<file path="src/rtl/shared_mem_responder_pkg.sv">
// Shared definitions for the shared-memory responder.
//   port_w()    : width of an encoded requester index (at least 1 bit)
//   tag_t       : read-tag entry {valid, port} for the default configuration
//   DEF_*       : default parameter values
package shared_mem_responder_pkg;

    localparam int DEF_REQ_WIDTH  = 10;
    localparam int DEF_ADDR_WIDTH = 8;
    localparam int DEF_DATA_WIDTH = 32;
    localparam int DEF_RD_LATENCY = 2;

    // ceil(log2(n)), with a one-bit floor so a single-port build still
    // has a legal port field.
    function automatic int port_w(input int n);
        return (n <= 2) ? 1 : $clog2(n);
    endfunction

    localparam int DEF_PORT_W = port_w(DEF_REQ_WIDTH);

    typedef struct packed {
        logic                  valid;
        logic [DEF_PORT_W-1:0] port;
    } tag_t;

endpackage

</file>
<file path="src/rtl/shared_mem_responder_tag_pipe.sv">
// resp_tag_pipe: fixed-depth shift register of read tags.
//   clk  : clock
//   clr  : synchronous clear of every stage (valid bits drop to 0)
//   din  : tag entering stage 0 each cycle
//   dout : tag leaving the last stage (DEPTH cycles after entry)
module resp_tag_pipe
    import shared_mem_responder_pkg::*;
#(
    parameter int  DEPTH = DEF_RD_LATENCY + 1,
    parameter type entry_t = tag_t
) (
    input  logic   clk,
    input  logic   clr,
    input  entry_t din,
    output entry_t dout
);

    entry_t stage [DEPTH];

    always_ff @(posedge clk) begin
        if (clr) begin
            for (int i = 0; i < DEPTH; i++) stage[i] <= '0;
        end else begin
            stage[0] <= din;
            for (int i = 1; i < DEPTH; i++) stage[i] <= stage[i-1];
        end
    end

    assign dout = stage[DEPTH-1];

endmodule

</file>
<file path="src/rtl/shared_mem_responder.sv">
// shared_mem_responder: turns an arbiter grant into a single-port SRAM
// access and routes the read data / write acknowledge back to the
// granted requester. One access per cycle, no stalls.
//   clk, rst          : clock, synchronous active-high reset
//   gnt               : arbiter grant (one-hot or zero)
//   req_we/addr/wdata : per-port request fields, port i at slice i
//   mem_*             : SRAM strobe, write enable, address, data in/out
//   resp_valid        : one-hot read response, resp_rdata shared data
//   wr_ack            : one-hot write completion
//   err_multi_gnt     : sticky multi-hot grant flag
// Build option GNT_ONEHOT_CHECK_EN: reject multi-hot grants and flag them;
// otherwise the lowest granted port is served and the flag is tied low.
module shared_mem_responder
    import shared_mem_responder_pkg::*;
#(
    parameter int REQ_WIDTH  = DEF_REQ_WIDTH,
    parameter int ADDR_WIDTH = DEF_ADDR_WIDTH,
    parameter int DATA_WIDTH = DEF_DATA_WIDTH,
    parameter int RD_LATENCY = DEF_RD_LATENCY
) (
    input  logic                             clk,
    input  logic                             rst,
    input  logic [REQ_WIDTH-1:0]             gnt,
    input  logic [REQ_WIDTH-1:0]             req_we,
    input  logic [REQ_WIDTH*ADDR_WIDTH-1:0]  req_addr,
    input  logic [REQ_WIDTH*DATA_WIDTH-1:0]  req_wdata,
    output logic                             mem_en,
    output logic                             mem_we,
    output logic [ADDR_WIDTH-1:0]            mem_addr,
    output logic [DATA_WIDTH-1:0]            mem_wdata,
    input  logic [DATA_WIDTH-1:0]            mem_rdata,
    output logic [REQ_WIDTH-1:0]             resp_valid,
    output logic [DATA_WIDTH-1:0]            resp_rdata,
    output logic [REQ_WIDTH-1:0]             wr_ack,
    output logic                             err_multi_gnt
);

    localparam int PORT_W = port_w(REQ_WIDTH);

    typedef struct packed {
        logic              valid;
        logic [PORT_W-1:0] port;
    } tag_entry_t;

    logic                  sel_any;
    logic                  sel_we;
    logic [PORT_W-1:0]     sel_idx;
    logic [ADDR_WIDTH-1:0] sel_addr;
    logic [DATA_WIDTH-1:0] sel_wdata;
    logic                  accept;
    tag_entry_t            tag_in;
    tag_entry_t            tag_out;
    logic [REQ_WIDTH-1:0]  resp_dec;
    logic [REQ_WIDTH-1:0]  ack_dec;

    // Priority select: scanning downward lets the lowest set bit win.
    always_comb begin
        sel_any   = 1'b0;
        sel_we    = 1'b0;
        sel_idx   = '0;
        sel_addr  = '0;
        sel_wdata = '0;
        for (int i = REQ_WIDTH - 1; i >= 0; i--) begin
            if (gnt[i]) begin
                sel_any   = 1'b1;
                sel_we    = req_we[i];
                sel_idx   = PORT_W'(i);
                sel_addr  = req_addr[i*ADDR_WIDTH +: ADDR_WIDTH];
                sel_wdata = req_wdata[i*DATA_WIDTH +: DATA_WIDTH];
            end
        end
    end

`ifdef GNT_ONEHOT_CHECK_EN
    logic multi_hot;
    logic err_q;

    // x & (x-1) clears the lowest set bit; anything left means >1 bit set.
    assign multi_hot = |(gnt & (gnt - REQ_WIDTH'(1)));
    assign accept    = sel_any & ~multi_hot;

    always_ff @(posedge clk) begin
        if (rst)            err_q <= 1'b0;
        else if (multi_hot) err_q <= 1'b1;
    end

    assign err_multi_gnt = err_q;
`else
    assign accept        = sel_any;
    assign err_multi_gnt = 1'b0;
`endif

    // Only reads carry a tag; writes complete immediately via wr_ack.
    assign tag_in.valid = accept & ~sel_we;
    assign tag_in.port  = sel_idx;

    // Stage 0 lines up with the mem_en cycle, so the last stage lines up
    // with mem_rdata valid and resp_* are registered one cycle later.
    resp_tag_pipe #(
        .DEPTH   (RD_LATENCY + 1),
        .entry_t (tag_entry_t)
    ) u_tag_pipe (
        .clk  (clk),
        .clr  (rst),
        .din  (tag_in),
        .dout (tag_out)
    );

    always_comb begin
        resp_dec = '0;
        ack_dec  = '0;
        for (int i = 0; i < REQ_WIDTH; i++) begin
            resp_dec[i] = tag_out.valid && (tag_out.port == PORT_W'(i));
            ack_dec[i]  = accept && sel_we && (sel_idx == PORT_W'(i));
        end
    end

    always_ff @(posedge clk) begin
        if (rst) begin
            mem_en     <= 1'b0;
            mem_we     <= 1'b0;
            mem_addr   <= '0;
            mem_wdata  <= '0;
            resp_valid <= '0;
            resp_rdata <= '0;
            wr_ack     <= '0;
        end else begin
            mem_en     <= accept;
            wr_ack     <= ack_dec;
            resp_valid <= resp_dec;
            // Address/data/we hold across idle cycles.
            if (accept) begin
                mem_we    <= sel_we;
                mem_addr  <= sel_addr;
                mem_wdata <= sel_wdata;
            end
            if (tag_out.valid) resp_rdata <= mem_rdata;
        end
    end

endmodule

</file>
<file path="config.mk">
export PLATFORM = ihp-sg13g2
export DESIGN_NAME = shared_mem_responder
export DESIGN_NICKNAME = d
export VERILOG_FILES = /design/src/rtl/shared_mem_responder_pkg.sv /design/src/rtl/shared_mem_responder_tag_pipe.sv /design/src/rtl/shared_mem_responder.sv
export SDC_FILE = /design/constraint.sdc
export NUM_CORES = 1
export LEC_CHECK = 0
export ABC_AREA = 1
export BUFFER_PORTS_ARGS = -buffer_cell sg13g2_buf_2
export CORE_MARGIN = 20
export CORE_UTILIZATION = 45
export CTS_BUF_LIST = sg13g2_buf_16
export DETAILED_ROUTE_END_ITERATION = 8
export PLACE_DENSITY = 0.82
export SETUP_SLACK_MARGIN = 0.2
export SKIP_CTS_REPAIR_TIMING = 1
export SYNTH_ARGS = -nofsm -noshare
export SYNTH_HDL_FRONTEND = slang
export SYNTH_SLANG_ARGS = --single-unit
</file>
<file path="constraint.sdc">
create_clock -name clk -period 1.03 [get_ports clk]
set_input_delay 0.103 -clock clk [delete_from_list [all_inputs] [get_ports clk]]
set_output_delay 0.103 -clock clk [all_outputs]
set_load 0.02 [all_outputs]
</file>
<file path="ihp-sg13g2_excerpts/config.mk">
# Some lines of ihp-sg13g2/config.mk
# A value set with ?= is a default, which the design's own settings replace.
export DONT_USE_CELLS += \
sg13g2_lgcp_1 \
sg13g2_sighold \
sg13g2_slgcp_1 \
sg13g2_dfrbp_2
export IO_PLACER_V ?= Metal2
export IO_PLACER_H ?= Metal3
export CORE_MARGIN ?= 17.5
export PLACE_DENSITY ?= 0.65
export MIN_ROUTING_LAYER    ?= Metal2
export MAX_ROUTING_LAYER    ?= Metal5
</file>
<file path="ihp-sg13g2_excerpts/tech.lef">
# Some lines of ihp-sg13g2/lef/sg13g2_tech.lef
LAYER Metal1
  TYPE ROUTING ;
  DIRECTION HORIZONTAL ;
  PITCH 0.42 ;
  WIDTH 0.16 ;
END Metal1
LAYER Metal2
  TYPE ROUTING ;
  DIRECTION VERTICAL ;
  PITCH 0.48 ;
  WIDTH 0.20 ;
END Metal2
LAYER Metal3
  TYPE ROUTING ;
  DIRECTION HORIZONTAL ;
  PITCH 0.42 ;
  WIDTH 0.20 ;
END Metal3
LAYER Metal4
  TYPE ROUTING ;
  DIRECTION VERTICAL ;
  PITCH 0.48 ;
  WIDTH 0.20 ;
END Metal4
LAYER Metal5
  TYPE ROUTING ;
  DIRECTION HORIZONTAL ;
  PITCH 0.42 ;
  WIDTH 0.20 ;
END Metal5
# Some lines of ihp-sg13g2/lef/sg13g2_stdcell.lef
SITE CoreSite
  CLASS CORE ;
  SIZE 0.48 BY 3.78 ;
END CoreSite
</file>
<file path="ihp-sg13g2_excerpts/setRC.tcl">
# Some lines of ihp-sg13g2/setRC.tcl
# Resistance in kohm and capacitance in pF, per um of wire. Final timing uses extracted values instead.
set_layer_rc -layer Metal2 -resistance 2.53519E-03 -capacitance 1.69121E-04
set_layer_rc -layer Metal3 -resistance 1.54329E-03 -capacitance 1.82832E-04
set_layer_rc -layer Metal4 -resistance 6.31424E-04 -capacitance 1.66454E-04
set_layer_rc -layer Metal5 -resistance 6.84051E-04 -capacitance 8.57431E-05
set_wire_rc -signal -resistance 2.07259E-03 -capacitance 1.73072E-04
set_wire_rc -clock -resistance 2.48603E-03 -capacitance 1.44812E-04
</file>
<file path="ihp-sg13g2_excerpts/cells.lib">
/* Parts of the Liberty data used for synthesis and timing (excerpt, values as in the source).
   Cells: for some kinds of gate, the type with the most instances after synthesis (run 1). Some
   cells of the worst setup path after synthesis (run 1) are included. Delay tables are given for
   some arcs of that path. Further tables are examples, with their first few index points only.
   Everything else is left out. */
/* ihp-sg13g2/lib/sg13g2_stdcell_typ_1p20V_25C.lib */
library (sg13g2_stdcell_typ_1p20V_25C) {
  delay_model : table_lookup;
  capacitive_load_unit (1,pf);
  leakage_power_unit : "1pW";
  time_unit : "1ns";
  voltage_unit : "1V";
  input_threshold_pct_fall : 50;
  input_threshold_pct_rise : 50;
  nom_temperature : 25;
  nom_voltage : 1.2;
  output_threshold_pct_fall : 50;
  output_threshold_pct_rise : 50;
  slew_lower_threshold_pct_fall : 20;
  slew_lower_threshold_pct_rise : 20;
  slew_upper_threshold_pct_fall : 80;
  slew_upper_threshold_pct_rise : 80;
  operating_conditions (sg13g2_stdcell_typ_1p20V_25C) {
    process : 1;
    temperature : 25;
    voltage : 1.2;
  }
  lu_table_template (TIMING_DELAY_7x7ds1) {
    variable_1 : input_net_transition;
    variable_2 : total_output_net_capacitance;
  }
  power_lut_template (passive_POWER_7x1ds1) {
    variable_1 : input_transition_time;
  }
  cell (sg13g2_a21oi_1) {
    area : 9.072;
    cell_leakage_power : 114.477;
    pin (Y) {
      direction : "output";
      function : "!((A1*A2)+B1)";
    }
    pin (A1) {
      direction : "input";
      capacitance : 0.00301392;
    }
    pin (A2) {
      direction : "input";
      capacitance : 0.00304949;
    }
    pin (B1) {
      direction : "input";
      capacitance : 0.00287829;
    }
  }
  cell (sg13g2_buf_4) {
    area : 14.5152;
    pin (X) {
      direction : "output";
      function : "A";
      timing () {
        related_pin : "A";
        timing_sense : positive_unate;
        timing_type : combinational;
        cell_fall (TIMING_DELAY_7x7ds1) {
          index_1 ("0.0186, 0.0966, 0.174, 0.3294, 0.6408, 1.263, 2.5074");
          index_2 ("0.001, 0.0936, 0.156, 0.2592, 0.432, 0.72, 1.2");
          values ( \
            "0.0624446, 0.126646, 0.162059, 0.219971, 0.3164, 0.47678, 0.744084", \
            "0.0998451, 0.165055, 0.200625, 0.258456, 0.354944, 0.515315, 0.782426", \
            "0.124525, 0.191821, 0.227359, 0.285247, 0.381483, 0.541902, 0.809068", \
            "0.159644, 0.231784, 0.267445, 0.325087, 0.421314, 0.581694, 0.848629", \
            "0.206049, 0.287523, 0.324136, 0.381138, 0.476863, 0.636349, 0.903047", \
            "0.260422, 0.356317, 0.393672, 0.451581, 0.546171, 0.704788, 0.970741", \
            "0.316414, 0.433542, 0.476436, 0.536923, 0.632485, 0.792146, 1.05667" \
          );
        }
      }
    }
    pin (A) {
      direction : "input";
      capacitance : 0.00370215;
    }
  }
  cell (sg13g2_dfrbpq_1) {
    area : 48.9888;
    cell_leakage_power : 510.516;
    pin (Q) {
      direction : "output";
      function : "IQ";
    }
    pin (CLK) {
      direction : "input";
      capacitance : 0.00276968;
      internal_power () {
        rise_power (passive_POWER_7x1ds1) {
          index_1 ("0.0186, 0.0966");
          values ( \
            "0.0110468, 0.0106605" \
          );
        }
      }
    }
    pin (D) {
      direction : "input";
      capacitance : 0.00141962;
    }
    pin (RESET_B) {
      direction : "input";
      capacitance : 0.00508666;
    }
    ff (IQ,IQN) {
      clear : "RESET_B'";
      clocked_on : "CLK";
      next_state : "D";
    }
  }
  cell (sg13g2_nand2_1) {
    area : 7.2576;
    cell_leakage_power : 81.2456;
    pin (Y) {
      direction : "output";
      function : "!(A*B)";
    }
    pin (A) {
      direction : "input";
      capacitance : 0.00288593;
    }
    pin (B) {
      direction : "input";
      capacitance : 0.00297812;
    }
  }
  cell (sg13g2_nor2_1) {
    area : 7.2576;
    pin (Y) {
      direction : "output";
      function : "!(A+B)";
      timing () {
        related_pin : "A";
        timing_sense : negative_unate;
        timing_type : combinational;
        cell_rise (TIMING_DELAY_7x7ds1) {
          index_1 ("0.0186, 0.0966, 0.174, 0.3294, 0.6408, 1.263, 2.5074");
          index_2 ("0.001, 0.0234, 0.039, 0.0648, 0.108, 0.18, 0.3");
          values ( \
            "0.0419479, 0.172917, 0.262696, 0.410879, 0.65908, 1.07259, 1.76256", \
            "0.0656106, 0.20404, 0.294121, 0.442904, 0.691418, 1.10509, 1.79543", \
            "0.078468, 0.231196, 0.322426, 0.471306, 0.720053, 1.13415, 1.82326", \
            "0.0942048, 0.278964, 0.376611, 0.528871, 0.778382, 1.19248, 1.88214", \
            "0.113173, 0.354733, 0.468592, 0.635964, 0.89528, 1.31255, 2.0027", \
            "0.138483, 0.462657, 0.607311, 0.806095, 1.09842, 1.54006, 2.23976", \
            "0.171975, 0.607649, 0.801928, 1.06065, 1.41535, 1.92632, 2.68189" \
          );
        }
      }
    }
    pin (A) {
      direction : "input";
      capacitance : 0.00304068;
    }
    pin (B) {
      direction : "input";
      capacitance : 0.00291906;
    }
  }
  cell (sg13g2_o21ai_1) {
    area : 9.072;
    cell_leakage_power : 126.64;
    pin (Y) {
      direction : "output";
      function : "!((A1+A2)*B1)";
    }
    pin (A1) {
      direction : "input";
      capacitance : 0.00337155;
    }
    pin (A2) {
      direction : "input";
      capacitance : 0.0033406;
    }
    pin (B1) {
      direction : "input";
      capacitance : 0.00320963;
    }
  }
}
</file>
# == Word level (Yosys, flattened, before mapping) ==
# Memory sizes are Yosys's and may differ from the RTL's.
# Index checks and enable logic that the tools add are counted.
# classes
eq_ne,18
n_mux,56
div,0
n_shift,0
n_addsub,0
bitwise,5
order_cmp,0
mul,0
reduce_logical,23
# op_table
operator,count
$mux W32,10
$mux W8,10
$mux W4,10
$eq A4 B3 Y1 const B,8
$mux W1,23
$logic_and A1 B1 Y1,21
$eq A4 B2 Y1 const B,4
$eq A4 B4 Y1 const B,4
$mux W5,3
$eq A4 B1 Y1 const B,2
$logic_not A4 Y1,2
$or A1 B1 Y1,3
$and A1 B1 Y1,1
$not A1 Y1,1
# totals
mem_count,1
romBits,0
latchBits,0
mem_bits_rw,15
ff_bits,94
# memory_table
memory,depth,width,rd,rd_ports_with_merged_regs,wr,line,rtl
u_tag_pipe.stage,3,5,3,0,3,shared_mem_responder_tag_pipe.sv:18,entry_t stage [DEPTH];

# == Logic depth before layout (Yosys ltp) ==
# Gate-level depths: netlist (run 1).
# depth
word_depth,13
mapped_depth,13

# == By module ==
# From an unflattened synthesis (run 1), not the netlist that was laid out.
# unflattened
hier_cells,1110
area_unflattened_um2,14675.4
# by_module_without_submodules
module,area_per_inst_um2,seq_area_each_um2,cells_per_inst,instances
shared_mem_responder,13624.9,4604.9,1058,1
resp_tag_pipe,1050.5,734.8,52,1

# == Worst setup path after synthesis (run 1) ==
# No wires, ideal clock.
# synth_path
path_type,input to register
start,input port gnt[4]
end,register mem_wdata[2]
cell_stages,10
required_time_ns,0.906
setup_ns,0.124
arrival_time_ns,0.825
slack_ns,0.081
cell_sequence,buf_8 nor2_2 nand2_2 nor2_1 nand2_1 buf_4 inv_8 buf_8 a221oi_1 a21oi_1
# synth_via
elab_chain_cells,5
elab_cells_between_ends,10
cone_classes,mux: 10
# synth_lines
item,line,rtl
from (decl),shared_mem_responder.sv:23,"input logic [REQ_WIDTH-1:0] gnt,"
$mux W32 / $mux W1 (equally long branches) (5 in a row),shared_mem_responder.sv:64,if (gnt[i]) begin
to (signal assigned),shared_mem_responder.sv:135,mem_wdata <= sel_wdata;
to (decl),shared_mem_responder.sv:30,"output logic [DATA_WIDTH-1:0] mem_wdata,"
# Several ways; a longest one is shown, not always the timed one.
# A chain may end at the register's enable or synchronous reset.

# == Final worst setup path (run 1) ==
# layout_path
start,input port gnt[2]
end,register mem_we
# layout_via
elab_chain_cells,3
elab_cells_between_ends,6
cone_classes,mux: 6
# layout_lines
item,line,rtl
$mux W1 (3 in a row),shared_mem_responder.sv:64,
to (signal assigned),shared_mem_responder.sv:133,mem_we <= sel_we;
to (decl),shared_mem_responder.sv:28,"output logic mem_we,"
# Several ways; a longest one is shown, not always the timed one.

# == Use of the excerpt's cells after synthesis (run 1) ==
# synth_cell_usage
cell_type,count,total_area_um2
nand2_1,189,1371.7
a21oi_1,184,1669.2
o21ai_1,158,1433.4
dfrbpq_1,109,5339.8
nor2_1,22,159.7
buf_4,18,261.3
types not in the excerpt (22),381,3609.4
total,1061,13844.4

# == Cell delays on the worst setup path before layout (run 1) ==
# No wires, ideal clock.
# synth_launch
path_type,input to register
port_arrival_ns,0.1030
# synth_path_arcs
cell_type,arc,edge_in_out,input_slew_ns,fanout,load_cap_pF,arc_delay_ns,t_out_ns
buf_8,A->X,fall->fall,0.0000,10,0.0343,0.0658,0.1688
nor2_2,A->Y,fall->rise,0.0278,6,0.0307,0.1312,0.3000
nand2_2,B->Y,rise->fall,0.1427,2,0.0061,0.0791,0.3791
nor2_1,A->Y,fall->rise,0.0444,1,0.0029,0.0612,0.4404
nand2_1,A->Y,rise->fall,0.0518,1,0.0036,0.0514,0.4918
buf_4,A->X,fall->fall,0.0388,9,0.0484,0.1052,0.5970
inv_8,A->Y,fall->rise,0.0513,6,0.0408,0.0392,0.6362
buf_8,A->X,rise->rise,0.0337,10,0.0293,0.0743,0.7105
a221oi_1,C1->Y,rise->fall,0.0287,1,0.0030,0.0333,0.7438
a21oi_1,A2->Y,fall->rise,0.0848,1,0.0014,0.0813,0.8251
# synth_path_end
arrival_time_ns,0.8251
required_time_ns,0.9062
slack_ns,0.0811

==> results.md, run 1 <==
- The number of nets in the final layout is 2351.
- The number of max-fanout violations in the final report is 1.
- The clock buffer count from CTS is 17.
- The post-route clock period utilization is 94.3%.
- The first element of the critical path is gnt[2].
- The number of core rows is 45.
- The synthesized area divided by synthesized cell count is 13.0 um2.
- The number of endpoints failing setup at the final stage is 0.
- CTS placed an instance of buf_16 at the clock tree root.
- The number of remaining DRC errors is 0.
- The number of global-route vias before repair came to 10500.
- Dividing the detail-routed wire length by the instance count gives 36.0 um.
- The clock tree synthesis step divided the H-tree into 4 levels.
- At the pin with the least slew margin, the transition time is 0.271 ns.
- The area occupied by registers is 5340 um2.
- The post-route setup TNS is 0 ns.
- The worst register-to-register path ends at resp_rdata[12].
- Dividing the detail-routed via count by the number of cells gives 6.26.
- TritonCTS built the clock tree.
- Cells fill 80.2% of the core in the end.
- Measured against its own limit, the worst slew margin works out to 89.2%.
- The total of flip-flops plus latches after synthesis is 109.
- The total power density per cell area is 513 nW/um2.
- The kind of start point of the critical path is an input port.
- After the first detailed-routing iteration, the DRC count stood at 1313.
- The clock network latency to the later pin of the worst-skew pair is 0.23 ns.
- The register-to-register setup slack is 0.18 ns.
- The clock share of power is 30.2%.
- The post-layout minimum cycle time is 0.971 ns.
- The largest vdd supply drop is 0.0132 V.
- During placement, the flow inserted port buffers numbering 547.
- The count of antenna diodes in the layout is 0.
- STA classifies the critical path endpoint as a register.
- Setup repair after global routing could not meet its margin everywhere.
- Max-cap violations in this run came to 0.
- The final weighted congestion in routability-driven placement is 0.712.
- The checks that failed: fanout limit.
- The final-layout fill cell count is 1134.
- The final number of max-transition violations is 0.
- The area added between synthesis and finish is 72.7%.
- The post-synth design cell area is 13800 um2.
- The cell count after synthesis is 1061.
- The remaining number of nets flagged by the antenna check after routing is 0.
- The internal portion of the total power is 0.00959 W.
- The die is 215 um tall.
- The clock net in this run drives a total of 109 sinks.
- The first-pass GRT wire length is 83600 um.
- In this run the deepest clock path goes through 2 buffers.
- By startpoint and endpoint, the worst setup path is classified as input port to register.
- The maximum clock rate is 1030 MHz.
- In this design, the stage delay of the slowest critical-path cell is 0.13 ns.
- For the worst setup path, the data required time is 1.14 ns.
- Global routing used 16.8% of the available tracks across all layers.
- The via count is 11900.
- Entering global routing, the biggest net connects 17 pins.
- The slowest stage of the critical path belongs to the cell buf_2.
- The worst reg2reg path depth is 5.
- Summed over all nets, the switching power comes to 0.00267 W.
- The region available for standard cell placement spans 29800 um2.
- The highest net fanout along the worst path is 7.
- Global routing finished with a remaining overflow of 0.
- Data on the critical path arrives at its endpoint at 1.08 ns.
- The sequential area share after synthesis is 38.6%.
- Of the total power, the share spent switching nets is 21.8%.
- Yosys printed 2 warnings.
- The multi-input combinational cell area is 7410 um2.
- The relative contribution of sequential cells to total power is 49.1%.
- After clock tree synthesis, the clock-pin slew on the worst setup and hold paths is 0.03 ns.
- The post-place instance area is 21200 um2.
- The critical path goes through buf_16, nor2_2, buf_2, inv_4, a221oi_1, nand2_1, nand2_2, nand2_2, buf_1, buf_1, nor2_2, nor2_1.
- The top-level I/O count is 549.
- The worst hold-check path type is input port to register.
- The final hold slack is 0.0563 ns.
- The first detailed-routing pass took 5 iterations.
- The number of antenna violations at the first check in global routing is 0.
- Total power for the finished layout comes to 0.0123 W.
- Per report_power, the combinational group accounts for 20.7% of the total.
- The layout cell share with drive strength beyond 1 is 44.4%.
- The total number of tap cells is 0.
- The maximum clock skew at final layout is 0.0140 ns.
- The floorplan step defined a die boundary enclosing 46400 um2.
- For this design the static power due to leakage is 625 nW.
- The netlist uses 28 different library cells.
- The destination of the critical timing path is mem_we.
- The hold violation total from the final report came to 0.
- The chip width is 215 um.
- After routing the design area is 23900 um2.
- Wires add up to 68300 um.
- The half-perimeter wire length after placement is 52300 um.
- The flow ran to the end, but the final reports show violations.
- For this configuration, the core starts out at a cell density of 46.5%.
- The startpoint identified for the worst register-to-register timing path is u_tag_pipe.stage[0][14].
[layout make-up]
class                   instances  share of cell area [%]
clock buffers                  17                    3.22
flip-flops and latches        109                    22.3
repair buffers                807                    37.5
tie cells                     110                    3.34
clock inverters                 3                  0.0683
multi-input cells             751                    31.0
inverters                     101                    2.54
[cells by family (layout without fill, tap and decap cells)]
| group | Yosys count | count (layout) | synth area share, % |
|---|---|---|---|
| AOI/OAI and AO/OA | 442 | 442 | 32.0 |
| DFF | 109 | 109 | 38.6 |
| other | 2 | 110 | 0.105 |
| and+or+nand+nor | 309 | 309 | 17.9 |
| buffers and inverters | 199 | 928 | 11.4 |
[routing by layer]
layer / part of all wire (%) / up-vias / routed length [um] / GRT usage (%)
Metal4: 12 / 17 / 7930 / 1.57
Metal2: 44 / 5546 / 30200 / 39.4
Metal5: 0.40 / - / 271 / 0.175
Metal3: 44 / 984 / 29900 / 27.3
Metal1: - / 5333 / - / -
[power groups by stage]
stage / sequential [W] / combinational [W] / clock, W
4_1_cts: 0.00602 / 0.00212 / 0.00365
5_1_grt: 0.00603 / 0.00268 / 0.00386
3_3_place_gp: 0.00605 / 0.00206 / 0
6_report: 0.00603 / 0.00253 / 0.00370
2_1_floorplan: 0.00614 / 0.000820 / 0
3_5_place_dp: 0.00606 / 0.00210 / 0
[cell usage after synthesis, drive strengths merged]
| library cell | instances | area [um2] |
|---|---|---|
| nand3b | 3 | 38.1 |
| o21ai | 158 | 1430 |
| tiehi | 1 | 7.26 |
| nor3 | 1 | 9.07 |
| nand2 | 194 | 1430 |
| tielo | 1 | 7.26 |
| nand2b | 37 | 336 |
| nand3 | 21 | 191 |
| nor2b | 16 | 152 |
| nor2 | 29 | 236 |
| a21oi | 184 | 1670 |
| dfrbpq | 109 | 5340 |
| and3 | 2 | 25.4 |
| nor4 | 2 | 21.8 |
| nand4 | 1 | 10.9 |
| buf | 98 | 1010 |
| a221oi | 67 | 973 |
| inv | 101 | 570 |
| and2 | 3 | 27.2 |
| a22oi | 33 | 358 |
[critical path: cells and delay by family]
family	cells	cell delay, ns
simple gates	6	0.46
buf+inv	5	0.41
compound gates	1	0.11
[metrics by stage]
step / worst slack (ns) / std cells
after detailed placement: -0.338 / 1844
final: 0.0585 / 1898
after global routing: 0.0456 / 1898
after global placement: -0.125 / 1840
after CTS: -0.123 / 1864
after floorplan: 0.118 / 1169
[cells in the final DEF, fill, tap and decap left out, types with 2 or more instances in the layout]
cell type and instances:
a221oi_1 67, dfrbpq_1 108, nand3_1 21, buf_16 41, nor2_1 13, a21oi_2 43, buf_1 120, tiehi 109
nand2_1 127, nand2_2 67, inv_2 4, and2_1 3, and3_1 2, a21oi_1 141, inv_4 4, nand3b_1 3
o21ai_1 158, buf_2 587, nand2b_1 37, nor2_2 16, inv_1 95, buf_8 64, a22oi_1 33, nor4_1 2
nor2b_2 2, nor2b_1 14, buf_4 11
[how the worst min path moves through the flow]
stage | from | endpoint | slack [ns] | cells after the start
4_1_cts | mem_rdata[6] | resp_rdata[6] | 0.03 | 3
3_5_place_dp | u_tag_pipe.stage[0][4] | u_tag_pipe.stage[0][9] | 0.25 | 1
6_report | mem_rdata[6] | resp_rdata[6] | 0.06 | 3
5_1_grt | req_we[0] | wr_ack[0] | 0.002 | 2
2_1_floorplan | req_we[1] | wr_ack[1] | 0.20 | 1
3_3_place_gp | u_tag_pipe.stage[0][1] | u_tag_pipe.stage[0][6] | 0.25 | 1
[sequential cells by signal (all words and copies together) (netlist names)]
| signal | flops |
|---|---|
| resp_valid | 10 |
| u_tag_pipe.stage | 15 |
| mem_en | 1 |
| wr_ack | 10 |
| mem_wdata | 32 |
| resp_rdata | 32 |
| mem_addr | 8 |
| mem_we | 1 |
Power figures use the tool's default switching activity.
==> run 2, diff against run 1 <==
--- a/config.mk
+++ b/config.mk
@@ -5,13 +5,12 @@
 export SDC_FILE = /design/constraint.sdc
 export NUM_CORES = 1
 export LEC_CHECK = 0
-export ABC_AREA = 1
 export BUFFER_PORTS_ARGS = -buffer_cell sg13g2_buf_2
 export CORE_MARGIN = 20
 export CORE_UTILIZATION = 45
 export CTS_BUF_LIST = sg13g2_buf_16
 export DETAILED_ROUTE_END_ITERATION = 8
-export PLACE_DENSITY = 0.82
+export PLACE_DENSITY = 0.83
 export SETUP_SLACK_MARGIN = 0.2
 export SKIP_CTS_REPAIR_TIMING = 1
 export SYNTH_ARGS = -nofsm -noshare
==> results.md, run 2 <==
- Result of the run: finished with violations (unchanged).
- Violated checks: fanout limit (unchanged).
- The post-layout minimum cycle time was 0.927 ns (was 0.971 ns).
- The remaining number of nets flagged by the antenna check after routing is 0 (unchanged).
- The synthesized area divided by synthesized cell count is 14.1 um2 (was 13.0 um2).
- The number of DRC violations after detailed-routing iteration 0 came to 825 (was 1313).
- The clock buffer count from CTS was 17 (unchanged).
- The endpoint type of the worst setup path is a register (unchanged).
- The multi-input combinational cell area is 6810 um2 (was 7410 um2).
- The count of warnings emitted by yosys is 2 (unchanged).
- The critical path data arrival time is 0.99 ns (was 1.08 ns).
- The most common cell after layout, fill and taps aside is buf_2 (unchanged).
- The initial core utilization is 46.8% (was 46.5%).
- The number of buffer and inverter instances along the worst setup path is 4 (was 5).
- The worst hold-check path type is input port to register (unchanged).
- The cell count of the worst hold path came to 3 (unchanged).
- The final weighted congestion in routability-driven placement was 0.681 (was 0.712).
- The post-synth design cell area is 13400 um2 (was 13800 um2).
- The area occupied by registers is 5340 um2 (unchanged).
- The prevailing post-synth register cell is dfrbpq_1 (unchanged).
- The clock transition time at the flip-flop clock pins of the worst setup and hold paths is 0.03 ns (about the same).
- The number of max-fanout violations in the final report is 1 (unchanged).
- The data required time of the critical path is 1.09 ns (was 1.14 ns).
- The internal power component was 0.00944 W (was 0.00959 W).
- The number of buffers on the longest clock path is 2 (unchanged).
- The number of max-cap violations was 0 (unchanged).
- The via count was 10600 (was 11900).
- The number of gates on the worst path with buffers counted came to 9 (was 12).
- The count of antenna diodes in the layout is 0 (unchanged).
- The chip width is 213 um (was 215 um).
- The final-layout fill cell count is 1273 (was 1134).
- The number of endpoints failing setup at the final stage is 0 (unchanged).
- Area contributors post-synth: dfrbpq_1, a221oi_1, o21ai_1 (was dfrbpq_1, a21oi_1, o21ai_1).
- The critical path's largest stage delay was 0.16 ns (was 0.13 ns).
- The post-layout utilization of the core was 77.3% (was 80.2%).
- The post-detailed-route via-to-cell ratio is 6.08 (was 6.26).
- The pin count of the biggest net entering global routing was 17 (unchanged).
- The top-level I/O count is 549 (unchanged).
- The highest net fanout along the worst path is 8 (was 7).
- The total power density per cell area is 531 nW/um2 (was 513 nW/um2).
- The count of clock tree sinks is 109 (unchanged).
- The final number of max-transition violations is 0 (unchanged).
- The unique cell type count in the Yosys netlist came to 29 (was 28).
- The vertical extent of the die is 213 um (was 215 um).
- The kind of start point of the critical path is an input port (unchanged).
- The total number of tap cells is 0 (unchanged).
- The number of nets in the final layout is 2193 (was 2351).
- Leading cell types in the layout, fill and taps excluded: buf_2, o21ai_1, a221oi_1 (was buf_2, o21ai_1, a21oi_1).
- The routing layer with the top usage in global route is Metal2 (unchanged).
- The number of global-route vias before repair came to 10200 (was 10500).
- The share of the synthesized area in the top cell type was 39.8% (was 38.6%).
- The post-route clock period utilization is 90.0% (was 94.3%).
- The area added between synthesis and finish came to 65.2% (was 72.7%).
- Registers with the highest flip-flop counts: mem_wdata: 32 flops, resp_rdata: 32 flops, u_tag_pipe.stage: 15 flops (unchanged).
- The cell count after synthesis was 954 (was 1061).
- The total of flip-flops plus latches after synthesis was 109 (unchanged).
- List of most frequent post-synthesis cells: o21ai_1, a221oi_1, nand2_1 (was nand2_1, a21oi_1, o21ai_1).
- The area of the die is 45200 um2 (was 46400 um2).
- The maximum clock rate was 1080 MHz (was 1030 MHz).
- The worst reg2reg path depth is 4 (was 5).
- The clock network latency to the later pin of the worst-skew pair came to 0.22 ns (was 0.23 ns).
- The number of core rows is 44 (was 45).
- The hold violation total from the final report was 0 (unchanged).
- The sequential area share after synthesis was 39.8% (was 38.6%).
- The relative contribution of sequential cells to total power is 51.0% (was 49.1%).
- The clock root buffer is buf_16 (unchanged).
- The kind of cell adding the most delay to the critical path is buffers and inverters (was simple AND/OR/NAND/NOR gates).
- The layout cell share with drive strength beyond 1 is 41.1% (was 44.4%).
- The type of the setup path with the least slack is input port to register (unchanged).
- The power spent charging and discharging nets is 0.00232 W (was 0.00267 W).
- The leading area contributor after synthesis is dfrbpq_1 (unchanged).
- The clock share of power came to 30.4% (was 30.2%).
- The total grt overflow came to 0 (unchanged).
- The Metal4 capacity usage during global routing is 1.06% (was 1.57%).
- The part of the total power dissipated in combinational logic is 18.6% (was 20.7%).
- The half-perimeter wire length after placement is 50200 um (was 52300 um).
- The cell with the biggest individual delay on the critical path is nor4_2 (was buf_2).
- The leakage power is 597 nW (was 625 nW).
- Setup repair after global routing missed its margin: yes (unchanged).
- The all-layer global routing usage is 16.4% (was 16.8%).
- The fraction of Metal3 tracks used by global routing is 26.7% (was 27.3%).
- The most numerous cell type found on the critical path is buf_8.
- The headroom to the max-slew limit is 91.5% (was 89.2%).
- The post-detailed-route wirelength per cell is 33.8 um (was 36.0 um).
- The switching share of power was 19.8% (was 21.8%).
- The number of antenna violations at the first check in global routing is 0 (unchanged).
- The largest vdd supply drop is 0.0231 V (was 0.0132 V).
- The number of buffers inserted by port buffering is 547 (unchanged).
- The number of remaining DRC errors came to 0 (unchanged).
- The maximum clock skew at final layout is 0.00534 ns (was 0.0140 ns).
- The most common cell in the synthesized netlist is o21ai_1 (was nand2_1).
- The global-route track usage on Metal2 came to 39.4% (about the same).
- The wire length reported by the detailed router came to 58800 um (was 68300 um).
- The first-pass GRT wire length was 80500 um (was 83600 um).
- The core region area came to 28700 um2 (was 29800 um2).
- The overall power is 0.0118 W (was 0.0123 W).
- The TritonCTS clock tree is done (unchanged).
- The total iterations of the first detailed-routing run was 5 (unchanged).
- The measured slew at the worst slew-check pin is 0.212 ns (was 0.271 ns).
- Cells along the critical path: buf_2, nor2b_2, buf_8, buf_1, a221oi_1, nor3_2, a21oi_2, buf_8, nor4_2 (was buf_16, nor2_2, buf_2, inv_4, a221oi_1, nand2_1, nand2_2, nand2_2, buf_1, buf_1, nor2_2, nor2_1).
- The H-tree depth is 4 (unchanged).
==> run 2: cells by family (layout without fill, tap and decap cells) <==
family                 count (synthesis)  after routing  share of synthesized area [%]
buffers and inverters                183            861                           10.9
flip-flops                           109            109                           39.8
AND/OR/NAND/NOR                      291            291                           18.6
other                                  2            110                          0.108
AO/OA/AOI/OAI                        369            369                           30.6
==> run 2: final cells by class <==
| cell class | instances | area share [%] |
|---|---|---|
| inverter | 82 | 2.06 |
| tie | 110 | 3.60 |
| timing repair buffer | 759 | 35.9 |
| clock buffer | 17 | 3.48 |
| multi-input combinational | 660 | 30.8 |
| sequential | 109 | 24.1 |
| clock inverter | 3 | 0.0737 |
==> run 2: worst paths after layout <==
check / from / end / slack (ns)
worst max register to register: u_tag_pipe.stage[0][14] / resp_valid[5] / 0.19
worst min register to register: u_tag_pipe.stage[0][4] / u_tag_pipe.stage[0][9] / 0.25
worst min-delay path: mem_rdata[7] / resp_rdata[7] / 0.06
worst max-delay path: gnt[8] / wr_ack[6] / 0.10
==> run 2: power by group through the flow <==
stage,combinational (W),clock [W],sequential (W)
after floorplan,0.000755,0,0.00611
after global placement,0.00194,0,0.00603
after detailed placement,0.00198,0,0.00604
after CTS,0.00199,0.00362,0.00599
after global routing,0.00234,0.00377,0.00600
final,0.00219,0.00358,0.00600
==> run 2: worst min-delay path: cells and delay by family <==
| kind | cells | cell delay (ns) |
|---|---|---|
| AO/OA/AOI/OAI | 1 | 0.05 |
| buffers and inverters | 1 | 0.06 |
| AND/OR/NAND/NOR | 1 | 0.03 |
==> run 2: layer usage <==
metal | routed length [um] | vias up | share of wire (%)
Metal1 | - | 5000 | -
Metal2 | 27000 | 4850 | 46
Metal3 | 26600 | 709 | 45
Metal4 | 5120 | 16 | 8.7
Metal5 | 102 | - | 0.17
==> run 2: metrics by stage <==
stage	std cells	cell area [um2]	TNS, ns	setup WS (ns)	hold slack, ns
2_1_floorplan	1062	14400	0	0.0202	0.202
3_3_place_gp	1703	20400	-4.72	-0.122	0.248
3_5_place_dp	1704	20400	-6.85	-0.211	0.250
4_1_cts	1724	21100	0	0.0115	0.0128
5_1_grt	1740	22200	0	0.0744	0.0135
6_report	1740	22200	0	0.103	0.0606
==> run 3, diff against run 2 <==
--- a/config.mk
+++ b/config.mk
@@ -10,7 +10,9 @@
 export CORE_UTILIZATION = 45
 export CTS_BUF_LIST = sg13g2_buf_16
 export DETAILED_ROUTE_END_ITERATION = 8
+export HOLD_SLACK_MARGIN = 0.08
 export PLACE_DENSITY = 0.83
+export REMOVE_ABC_BUFFERS = 1
 export SETUP_SLACK_MARGIN = 0.2
 export SKIP_CTS_REPAIR_TIMING = 1
 export SYNTH_ARGS = -nofsm -noshare
==> results.md, run 3 (synthesis gave the netlist of run 2 again) <==
- The total number of tap cells is 0 (unchanged).
- The vertical extent of the die is 213 um (unchanged).
- The highest net fanout along the worst path is 7 (was 8).
- The number of buffers on the longest clock path came to 2 (unchanged).
- The endpoint type of the worst setup path is a register (unchanged).
- The number of global-route vias before repair came to 10300 (was 10200).
- The headroom to the max-slew limit was 91.8% (was 91.5%).
- The clock transition time at the flip-flop clock pins of the worst setup and hold paths is 0.03 ns (about the same).
- The wire length reported by the detailed router is 63400 um (was 58800 um).
- The all-layer global routing usage is 16.9% (was 16.4%).
- Cells along the critical path: buf_16, buf_1, or2_1, nor4_2, and2_2, buf_8, buf_16, a221oi_1, o21ai_1 (was buf_2, nor2b_2, buf_8, buf_1, a221oi_1, nor3_2, a21oi_2, buf_8, nor4_2).
- The largest vdd supply drop is 0.00726 V (was 0.0231 V).
- The worst hold-check path type is input port to register (unchanged).
- The most common cell after layout, fill and taps aside is buf_2 (unchanged).
- The multi-input combinational cell area is 6720 um2 (was 6810 um2).
- The number of buffer and inverter instances along the worst setup path is 4 (unchanged).
- The TritonCTS clock tree is done (unchanged).
- The number of endpoints failing setup at the final stage was 0 (unchanged).
- The number of max-fanout violations in the final report was 1 (unchanged).
- The placed instance count is 1718 (was 1704).
- The clock network latency to the later pin of the worst-skew pair is 0.22 ns (about the same).
- The number of antenna violations at the first check in global routing is 0 (unchanged).
- The leakage power is 590 nW (was 597 nW).
- The area added between synthesis and finish is 67.8% (was 65.2%).
- The number of DRC violations after detailed-routing iteration 0 was 982 (was 825).
- The count of clock tree sinks came to 109 (unchanged).
- Leading cell types in the layout, fill and taps excluded: buf_2, o21ai_1, a221oi_1 (unchanged).
- Result of the run: finished with violations (unchanged).
- The via count was 11000 (was 10600).
- The post-route clock period utilization is 93.8% (was 90.0%).
- The number of core rows is 44 (unchanged).
- The type of the setup path with the least slack is input port to register (unchanged).
- The pin count of the biggest net entering global routing is 17 (unchanged).
- The critical path's largest stage delay is 0.19 ns (was 0.16 ns).
- Setup repair after global routing missed its margin: yes (unchanged).
- The half-perimeter wire length after placement is 51400 um (was 50200 um).
- The total power density per cell area is 528 nW/um2 (was 531 nW/um2).
- The overall power is 0.0119 W (was 0.0118 W).
- The total iterations of the first detailed-routing run came to 5 (unchanged).
- The count of antenna diodes in the layout was 0 (unchanged).
- The top-level I/O count is 549 (unchanged).
- The area occupied by registers is 5340 um2 (about the same).
- The critical path data arrival time is 1.04 ns (was 0.99 ns).
- The post-detailed-route via-to-cell ratio is 6.15 (was 6.08).
- The remaining number of nets flagged by the antenna check after routing is 0 (unchanged).
- The maximum clock skew at final layout was 0.00622 ns (was 0.00534 ns).
- The measured slew at the worst slew-check pin came to 0.205 ns (was 0.212 ns).
- The number of buffers inserted by port buffering was 547 (unchanged).
- The cell with the biggest individual delay on the critical path is nor4_2 (unchanged).
- The initial core utilization is 46.8% (unchanged).
- The final weighted congestion in routability-driven placement came to 0.714 (was 0.681).
- The maximum clock rate is 1030 MHz (was 1080 MHz).
- The first-pass GRT wire length was 82800 um (was 80500 um).
- The post-route non-filler standard cell count came to 1783 (was 1740).
- The total grt overflow came to 0 (unchanged).
- The most repeated library cell on the critical path is buf_16 (was buf_8).
- The post-route cell area came to 22500 um2 (was 22200 um2).
- The core region area is 28700 um2 (unchanged).
- The layout cell share with drive strength beyond 1 is 39.4% (was 41.1%).
- The number of max-cap violations is 0 (unchanged).
- Registers with the highest flip-flop counts: mem_wdata: 32 flops, resp_rdata: 32 flops, u_tag_pipe.stage: 15 flops (unchanged).
- The final number of max-transition violations is 0 (unchanged).
- The post-place instance area is 20600 um2 (was 20400 um2).
- The number of remaining DRC errors was 0 (unchanged).
- The clock buffer count from CTS is 17 (unchanged).
- The chip width was 213 um (unchanged).
- The data required time of the critical path is 1.11 ns (was 1.09 ns).
- The post-layout minimum cycle time was 0.966 ns (was 0.927 ns).
- The area of the die is 45200 um2 (unchanged).
- The kind of start point of the critical path is an input port (unchanged).
- The final-layout fill cell count is 1229 (was 1273).
- The post-detailed-route wirelength per cell is 35.6 um (was 33.8 um).
- The clock root buffer is buf_16 (unchanged).
- Violated checks: fanout limit (unchanged).
- The H-tree depth came to 4 (unchanged).
- The kind of cell adding the most delay to the critical path was simple AND/OR/NAND/NOR gates (was buffers and inverters).
- The hold violation total from the final report is 0 (unchanged).
- The number of nets in the final layout came to 2236 (was 2193).
run 3: metrics by stage:
step | hold WS [ns] | TNS (ns) | utilization, % | worst slack, ns
6_report | 0.0888 | 0 | 78.5 | 0.0637
5_1_grt | 0.0619 | 0 | 78.5 | 0.0329
4_1_cts | 0.0343 | -0.628 | 74.6 | -0.122
3_5_place_dp | 0.249 | -7.80 | 71.8 | -0.344
3_3_place_gp | 0.247 | -4.74 | 71.8 | -0.169
2_1_floorplan | 0.156 | -36.22 | - | -0.735
run 3: power by group:
group	internal [W]	total, W	switching [W]
Combinational	0.00116	0.00226	0.00110
Sequential	0.00593	0.00600	0.0000641
Clock	0.00239	0.00364	0.00125
run 3: worst min-delay path: cells and delay by family:
family / cells / cell delay (ns)
AND/OR/NAND/NOR: 1 / 0.04
buffers and inverters: 1 / 0.06
AO/OA/AOI/OAI: 1 / 0.06
run 3: routing by layer:
layer / routed length, um / vias to the layer above / GRT usage, %
Metal4: 5040 / 12 / 0.690
Metal1: - / 5097 / -
Metal3: 28400 / 696 / 27.8
Metal2: 29900 / 5166 / 40.6
Metal5: 82 / - / 0
run 3: final timing paths:
| path | start | end | slack (ns) | depth (start not counted) |
|---|---|---|---|---|
| max | gnt[3] | mem_wdata[6] | 0.06 | 9 |
| min | mem_rdata[11] | resp_rdata[11] | 0.09 | 3 |
| max reg2reg | u_tag_pipe.stage[0][14] | resp_rdata[13] | 0.20 | 5 |
| min reg2reg | u_tag_pipe.stage[0][7] | u_tag_pipe.stage[0][12] | 0.25 | 1 |
run 3: layout make-up:
type                            count  area share (%)
Clock buffer                       17            3.43
Timing Repair Buffer              802            37.4
Sequential cell                   109            23.7
Clock inverter                      3          0.0725
Tie cell                          110            3.55
Inverter                           82            2.00
Multi-Input combinational cell    660            29.8
